### src/rtl/presort_chunk_unpacker.sv
// Splits presorted AXI words into per-chunk beats for the merge-tree leaves and
// monitors every emitted chunk for ascending key order.
module presort_chunk_unpacker #(
    parameter int AXI_DATA_WIDTH    = 512,
    parameter int DATA_WIDTH        = 32,
    parameter int KEY_WIDTH         = 32,
    parameter int INIT_SORTED_CHUNK = 8,
    localparam int LP_CHUNK_NUM     = AXI_DATA_WIDTH / DATA_WIDTH / INIT_SORTED_CHUNK,
    localparam int LP_CHUNK_BITS    = INIT_SORTED_CHUNK * DATA_WIDTH,
    localparam int LP_IDX_W         = (LP_CHUNK_NUM > 1) ? $clog2(LP_CHUNK_NUM) : 1
) (
    input  logic                      aclk,
    input  logic                      areset,
    input  logic                      s_axis_tvalid,
    output logic                      s_axis_tready,
    input  logic [AXI_DATA_WIDTH-1:0] s_axis_tdata,
    input  logic                      s_axis_tlast,
    output logic                      m_axis_tvalid,
    input  logic                      m_axis_tready,
    output logic [LP_CHUNK_BITS-1:0]  m_axis_tdata,
    output logic                      m_axis_tlast,
    output logic [LP_IDX_W-1:0]       m_chunk_idx,
    input  logic                      i_err_clr,
    output logic                      o_order_err,
    output logic [15:0]               o_err_cnt
);

    localparam logic [LP_IDX_W-1:0] LP_LAST_IDX = LP_IDX_W'(LP_CHUNK_NUM - 1);

    // Any adjacent pair with key[j] > key[j+1] (unsigned) marks the chunk as unsorted.
    function automatic logic chunk_unsorted(input logic [LP_CHUNK_BITS-1:0] chunk);
        logic bad;
        bad = 1'b0;
        for (int j = 0; j < INIT_SORTED_CHUNK - 1; j++) begin
            if (chunk[j*DATA_WIDTH +: KEY_WIDTH] > chunk[(j+1)*DATA_WIDTH +: KEY_WIDTH]) begin
                bad = 1'b1;
            end else begin
                bad = bad;
            end
        end
        return bad;
    endfunction

    logic [AXI_DATA_WIDTH-1:0] buf_data_q, buf_data_d;
    logic                      buf_last_q, buf_last_d;
    logic                      buf_valid_q, buf_valid_d;
    logic [LP_IDX_W-1:0]       idx_q, idx_d;
    logic                      order_err_q, order_err_d;
    logic [15:0]               err_cnt_q, err_cnt_d;
    logic [LP_CHUNK_BITS-1:0]  chunk_s;
    logic                      last_chunk_s;
    logic                      out_hs_s;
    logic                      in_hs_s;

    assign last_chunk_s  = (idx_q == LP_LAST_IDX);
    assign out_hs_s      = buf_valid_q && m_axis_tready;
    assign s_axis_tready = !areset && (!buf_valid_q || (out_hs_s && last_chunk_s));
    assign in_hs_s       = s_axis_tvalid && s_axis_tready;

    assign m_axis_tvalid = buf_valid_q;
    assign m_axis_tdata  = chunk_s;
    assign m_axis_tlast  = buf_last_q && last_chunk_s;
    assign m_chunk_idx   = idx_q;
    assign o_order_err   = order_err_q;
    assign o_err_cnt     = err_cnt_q;

    // Select the chunk addressed by idx from the buffered word.
    always_comb begin
        chunk_s = buf_data_q[0 +: LP_CHUNK_BITS];
        for (int c = 0; c < LP_CHUNK_NUM; c++) begin
            if (idx_q == LP_IDX_W'(c)) begin
                chunk_s = buf_data_q[c*LP_CHUNK_BITS +: LP_CHUNK_BITS];
            end else begin
                chunk_s = chunk_s;
            end
        end
    end

    // Word buffer and chunk index: a new word may reload on the edge that drains the last chunk.
    always_comb begin
        buf_data_d  = buf_data_q;
        buf_last_d  = buf_last_q;
        buf_valid_d = buf_valid_q;
        idx_d       = idx_q;
        if (in_hs_s) begin
            buf_data_d  = s_axis_tdata;
            buf_last_d  = s_axis_tlast;
            buf_valid_d = 1'b1;
            idx_d       = {LP_IDX_W{1'b0}};
        end else if (out_hs_s) begin
            if (last_chunk_s) begin
                buf_valid_d = 1'b0;
                idx_d       = {LP_IDX_W{1'b0}};
            end else begin
                idx_d = idx_q + {{(LP_IDX_W-1){1'b0}}, 1'b1};
            end
        end else begin
            idx_d = idx_q;
        end
    end

    // Sticky order flag and saturating counter; a violation wins over a same-cycle clear.
    always_comb begin
        order_err_d = order_err_q;
        err_cnt_d   = err_cnt_q;
        if (out_hs_s && chunk_unsorted(chunk_s)) begin
            order_err_d = 1'b1;
            if (i_err_clr) begin
                err_cnt_d = 16'd1;
            end else if (err_cnt_q != 16'hFFFF) begin
                err_cnt_d = err_cnt_q + 16'd1;
            end else begin
                err_cnt_d = err_cnt_q;
            end
        end else if (i_err_clr) begin
            order_err_d = 1'b0;
            err_cnt_d   = 16'd0;
        end else begin
            order_err_d = order_err_q;
        end
    end

    // State registers with synchronous reset.
    always_ff @(posedge aclk) begin
        if (areset) begin
            buf_data_q  <= {AXI_DATA_WIDTH{1'b0}};
            buf_last_q  <= 1'b0;
            buf_valid_q <= 1'b0;
            idx_q       <= {LP_IDX_W{1'b0}};
            order_err_q <= 1'b0;
            err_cnt_q   <= 16'd0;
        end else begin
            buf_data_q  <= buf_data_d;
            buf_last_q  <= buf_last_d;
            buf_valid_q <= buf_valid_d;
            idx_q       <= idx_d;
            order_err_q <= order_err_d;
            err_cnt_q   <= err_cnt_d;
        end
    end

endmodule

### config.mk
export PLATFORM = ihp-sg13g2
export DESIGN_NAME = presort_chunk_unpacker
export DESIGN_NICKNAME = d
export VERILOG_FILES = /design/src/rtl/presort_chunk_unpacker.sv
export SDC_FILE = /design/constraint.sdc
export NUM_CORES = 2
export LEC_CHECK = 0
export BUFFER_PORTS_ARGS = -buffer_cell sg13g2_buf_2
export CAP_MARGIN = 20
export CORE_MARGIN = 24
export CORE_UTILIZATION = 45
export DETAILED_ROUTE_END_ITERATION = 10
export PLACE_DENSITY = 0.73
export SYNTH_ARGS = -nofsm -noshare
export SYNTH_HDL_FRONTEND = slang
export SYNTH_SLANG_ARGS = --single-unit
### constraint.sdc
create_clock -name aclk -period 6.2 [get_ports aclk]
set_clock_uncertainty 0.05 [all_clocks]
set_input_delay 0.62 -clock aclk [delete_from_list [all_inputs] [get_ports aclk]]
set_output_delay 0.62 -clock aclk [all_outputs]
set_load 0.05 [all_outputs]
# After elaboration in Yosys (flattened, before gate mapping)
# Index checks and enable logic that the tools add are counted.
totals:
  reg_bits: 532
  memories: 0
  mem_bits_rw: 0
  elab_cells: 50
  output_inout_bits: 277
  rom_bits: 0
  latch_bits: 0
classes:
  add_sub_neg: 2
  muxes: 18
  div_mod_pow: 0
  n_eq_ne: 1
  n_bitwise: 0
  multipliers: 0
  n_reduce_logical: 16
  n_lt_le_gt_ge: 7
  n_shift: 0
op_table:
  columns: ["cell", "count"]
  rows:
  - ["$mux 256", 1]
  - ["$gt 32x32->1", 7]
  - ["$mux 16", 4]
  - ["$add 16x1->16 const B", 1]
  - ["$ne 16x16->1 const B", 1]
  - ["$mux 1", 13]
  - ["$reduce_bool 2->1", 4]
  - ["$logic_and 1x1->1", 6]
  - ["$reduce_and 2->1", 2]
  - ["$logic_not 1->1", 2]
  - ["$reduce_or 2->1", 1]
  - ["$add 1x1->1 const B", 1]
  - ["$logic_or 1x1->1", 1]

# Depth between registers and ports, before layout
logic_depth:
  ltp_word: 12
  depth_mapped: 19

# Least setup slack after synthesis
# Ideal clock, no wire load.
synth_timing:
  path_kind: "register to register"
  from: "register idx_q (netlist: m_chunk_idx)"
  to: "register err_cnt_q[2] (netlist: o_err_cnt[2])"
  setup_time_ns: 0.122
  path_stages_with_launch: 18
  arrival_ns: 2.444
  slack_ns: 3.585
  path_buffers: 7
  t_required_ns: 6.028
  period_less_slack_ns: 2.615
  path_cell_list: "dfrbpq_1 > buf_16 > buf_16 > buf_16 > buf_16 > buf_8 > o21ai_1 > a21oi_1 > a221oi_1 > nand4_1 > a21o_1 > a221oi_1 > and4_1 > nand3_1 > buf_8 > buf_16 > nand3_1 > mux2_1"
synth_rtl:
  columns: ["element", "line", "text"]
  rows:
  - ["start, declared", "47", "logic [LP_IDX_W-1:0] idx_q, idx_d;"]
  - ["start signal, assigned", "129", "idx_q <= {LP_IDX_W{1'b0}};"]
  - ["start signal, assigned", "136", "idx_q <= idx_d;"]
  - ["$mux 256 *", "71", "if (idx_q == LP_IDX_W'(c)) begin"]
  - ["via m_axis_tdata[71]", "20", "output logic [LP_CHUNK_BITS-1:0] m_axis_tdata,"]
  - ["$gt 32x32->1", "35", "if (chunk[j*DATA_WIDTH +: KEY_WIDTH] > chunk[(j+1)*DATA_WIDTH +: KEY_WIDTH]) begin"]
  - ["$mux 1", "35", null]
  - ["$mux 1 * (5 in series)", "35", null]
  - ["$logic_and 1x1->1 *", "106", "if (out_hs_s && chunk_unsorted(chunk_s)) begin"]
  - ["$reduce_bool 2->1 (no line)", null, null]
  - ["$reduce_and 2->1 (no line)", null, null]
  - ["end signal, assigned", "138", "err_cnt_q <= err_cnt_d;"]
  - ["end, declared", "49", "logic [15:0] err_cnt_q, err_cnt_d;"]
# The timed path passes the listed nets; every way through them passes the cells marked *.
# A chain may end at the register's enable or synchronous reset.

# Final worst setup path
layout_timing:
  from: "register idx_q (netlist: m_chunk_idx)"
  to: "register err_cnt_q[6] (netlist: o_err_cnt[6])"
layout_between:
  elab_chain_cells: 12
layout_lines:
  columns: ["element", "line"]
  rows:
  - ["$mux 256 *", "71"]
  - ["$gt 32x32->1", "35"]
  - ["$mux 1 (6 in series)", "35"]
  - ["$mux 1 *", "35"]
  - ["$logic_and 1x1->1 *", "106"]
  - ["$reduce_bool 2->1 (no line)", null]
  - ["$reduce_and 2->1 (no line)", null]
# Mark *: on every way between the ends. The rest lies on a longest branch, timed or not.

==> results.py <==
metrics = {
    "clocking": {
        "cts_tree": "done",
        "insertion_delay_ns": 0.35,
        "hold_buffers": 0,
        "path_clk_slew_ns": 0.03,
        "cts_max_path_buffers": 3,
        "clock_sinks": 532,
        "cts_root_buf": "buf_16",
        "cts_resized": 0,
        "cts_buffers": 84,
        "htree_num_levels": 4,
        "post_cts.repair.setup_buffers": 0,
    },
    "synth": {
        "ys_seq_area_frac": 0.3913,
        "synth_top_area_share": 0.3913,
        "synth.most_common_cell": "nand2b_1",
        "netlist_top_cells_area": "dfrbpq_1 (39%), nand2b_1 (9.0%), o21ai_1 (8.8%), mux2_1 (6.8%), nand2_1 (6.1%)",
        "synthCells": 4601,
        "yosys.area.top_type": "dfrbpq_1",
        "synth-seq-cells": 532,
        "avgSynthCellArea_um2": 14.48,
        "synth_compound_area_frac": 0.1336,
        "syn-cell-area_um2": 66610,
        "synth_comb_area_leader": "simple AND/OR/NAND/NOR gates",
        "synth_common_cells": "nand2b_1 (663), o21ai_1 (645), nand2_1 (559), dfrbpq_1 (532), buf_1 (440)",
        "ys.flop_type": "dfrbpq_1",
        "synthSimpleGateAreaFrac": 0.2432,
        "ys_types": 37,
        "synthXorXnorAreaFrac": 0.06232,
        "muxShareOfSynthArea": 0.06875,
        "ys.warnings.count": 1,
    },
    "timing": {
        "final.min_clock_period_ns": 4.308,
        "drv_fanout": 1,
        "finalSetupTns_ns": 0,
        "hold_violations": 0,
        "drv_slew": 0,
        "rsz0062_at_grt": "no",
        "hold_slack_ns": 0.2547,
        "setup_viol": 0,
        "period_share": 0.6948,
        "worst_pin_slew_ns": 0.8294,
        "fmax_mhz": 232.1,
        "relSlewSlack": 0.6692,
    },
    "routing": {
        "metal4WireLength_mm": 14.22,
        "drtIter0Drc": 2566,
        "wl_metal3_mm": 98.58,
        "dr.pass1.iters": 5,
        "viasPerCell": 6.161,
        "wl_mm": 215.4,
        "avgRoutedWirePerCell_um": 37.56,
        "drc": 0,
        "ant_nets": 0,
        "drt-metal2-wl_mm": 101.4,
        "vias": 35330,
    },
    "cells_and_area": {
        "regArea_um2": 26060,
        "fill_cells": 8481,
        "syn_to_final_growth_pct": 18.02,
        "instances_no_fill": 5734,
        "nNetsFinal": 6239,
        "multiInputGateArea_um2": 33830,
        "drive_gt1_frac": 0.1587,
    },
    "setup_path": {
        "crit_path_start_kind": "register",
        "path_class": "reg2reg",
        "required_ns": 6.38,
        "cp_data_arrival_time_ns": 4.49,
        "path_max_fanout": 8,
        "crit_path_end_kind": "register",
    },
    "floorplanning": {
        "core_area_um2": 146800,
        "tap_cells": 0,
        "io_pins": 795,
        "dieArea_um2": 187300,
        "die_h_um": 432.7,
        "rows": 101,
        "start_util": 0.4538,
        "die_w_um": 432.7,
    },
    "placed_design": {
        "place_congestion": 0.6304,
        "dpl.cell_count": 5635,
        "dp_hpwl_mm": 182.5,
        "port_buffers": 794,
    },
    "global_routing": {
        "grt_overflow": 0,
        "grt_pass1_wl_mm": 294.8,
        "antenna_found_initial": 5,
        "grt_use_total": 0.1428,
        "grt_pass1_vias": 34270,
        "grt_max_degree": 17,
    },
    "min_path": {
        "min_path_type": "reg2reg",
    },
    "pwr": {
        "p_per_area_nw_per_um2": 131.0,
        "total_leakage_power_uw": 4.658,
        "ir_drop_mv": 5.548,
    },
    "outcome": {
        "outcome": "complete, but fails checks",
        "violations": "max-fanout violations",
    },
    "run": {
        "max_cap_viol_count": 0,
    },
}
placed cells by master, fill, tap and decap left out, types with 106 or more instances in the layout:
cell type  instances
inv_1            114
nand2b_1         663
buf_1            356
nand2_1          559
tiehi            532
xor2_1           134
nor2b_1          117
o21ai_1          645
mux2_1           248
nor3_1           106
buf_2            797
dfrbpq_1         532
xnor2_1          152
per-stage QoR:
stage | utilization | worst slack [ns] | cell area [um^2] | power (uW)
4_1_cts | 0.5355 | 1.993 | 78610 | 10260
2_1_floorplan | - | 3.585 | 70470 | 6316
3_3_place_gp | 0.5055 | 2.088 | 74200 | 6825
5_1_grt | 0.5355 | 1.684 | 78610 | 10570
3_5_place_dp | 0.5055 | 1.999 | 74200 | 6848
6_report | 0.5356 | 1.892 | 78610 | 10300
state kept, by name, summed over array words and instances, names as in the netlist:
signal         flops
m_chunk_idx        1
o_err_cnt         16
buf_last_q         1
buf_data_q       512
o_order_err        1
m_axis_tvalid      1
report_power, final:
part / internal, uW / total (uW) / switching [uW]
Combinational: 677 / 1680 / 1010
Sequential: 4930 / 5170 / 241
Clock: 2270 / 3440 / 1170
critical path, cell delays in order (launching register included):
cell	delay, ns
dfrbpq_1	0.33
buf_2	0.19
buf_2	0.17
buf_1	0.16
buf_1	0.19
buf_1	0.23
buf_1	0.23
buf_1	0.18
mux2_1	0.15
nand2b_1	0.09
nand2_1	0.06
a22oi_1	0.09
a221oi_1	0.05
o21ai_1	0.33
nand4_1	0.32
nor4_2	0.26
nand3_1	0.42
buf_1	0.23
buf_1	0.16
nand4_1	0.09
mux2_1	0.17
area by class of cell:
cell class	instances	area share
sequential	532	0.3315
inverter	115	0.007986
antenna	1	0.00006924
tie	532	0.04911
clock inverter	1	0.0001385
clock buffer	97	0.05597
timing repair buffer	1153	0.1248
multi-input combinational	3303	0.4304
worst paths after layout:
kind                    from              end  slack [ns]  depth (start not counted)
max              m_chunk_idx     o_err_cnt[6]        1.89                         20
min          buf_data_q[283]  buf_data_q[283]        0.25                          2
max reg2reg      m_chunk_idx     o_err_cnt[6]        1.89                         20
min reg2reg  buf_data_q[283]  buf_data_q[283]        0.25                          2
logic make-up (layout without fill, tap and decap cells):
| logic type | Yosys count | in the layout |
|---|---|---|
| multiplexers | 252 | 252 |
| other | 1 | 533 |
| AO/OA/AOI/OAI | 912 | 912 |
| flip-flops | 532 | 532 |
| AND/OR/NAND/NOR | 1853 | 1853 |
| XOR/XNOR | 286 | 286 |
| buffers and inverters | 765 | 1366 |
per-layer routing:
| metal | vias to the layer above | share of wire | track usage |
|---|---|---|---|
| Metal1 | 17200 | - | - |
| Metal3 | 1539 | 0.46 | 0.2374 |
| Metal5 | - | 0.0056 | 0.001811 |
| Metal2 | 16530 | 0.47 | 0.3296 |
| Metal4 | 61 | 0.066 | 0.01180 |
No activity file was read; power rests on OpenSTA's default activity.
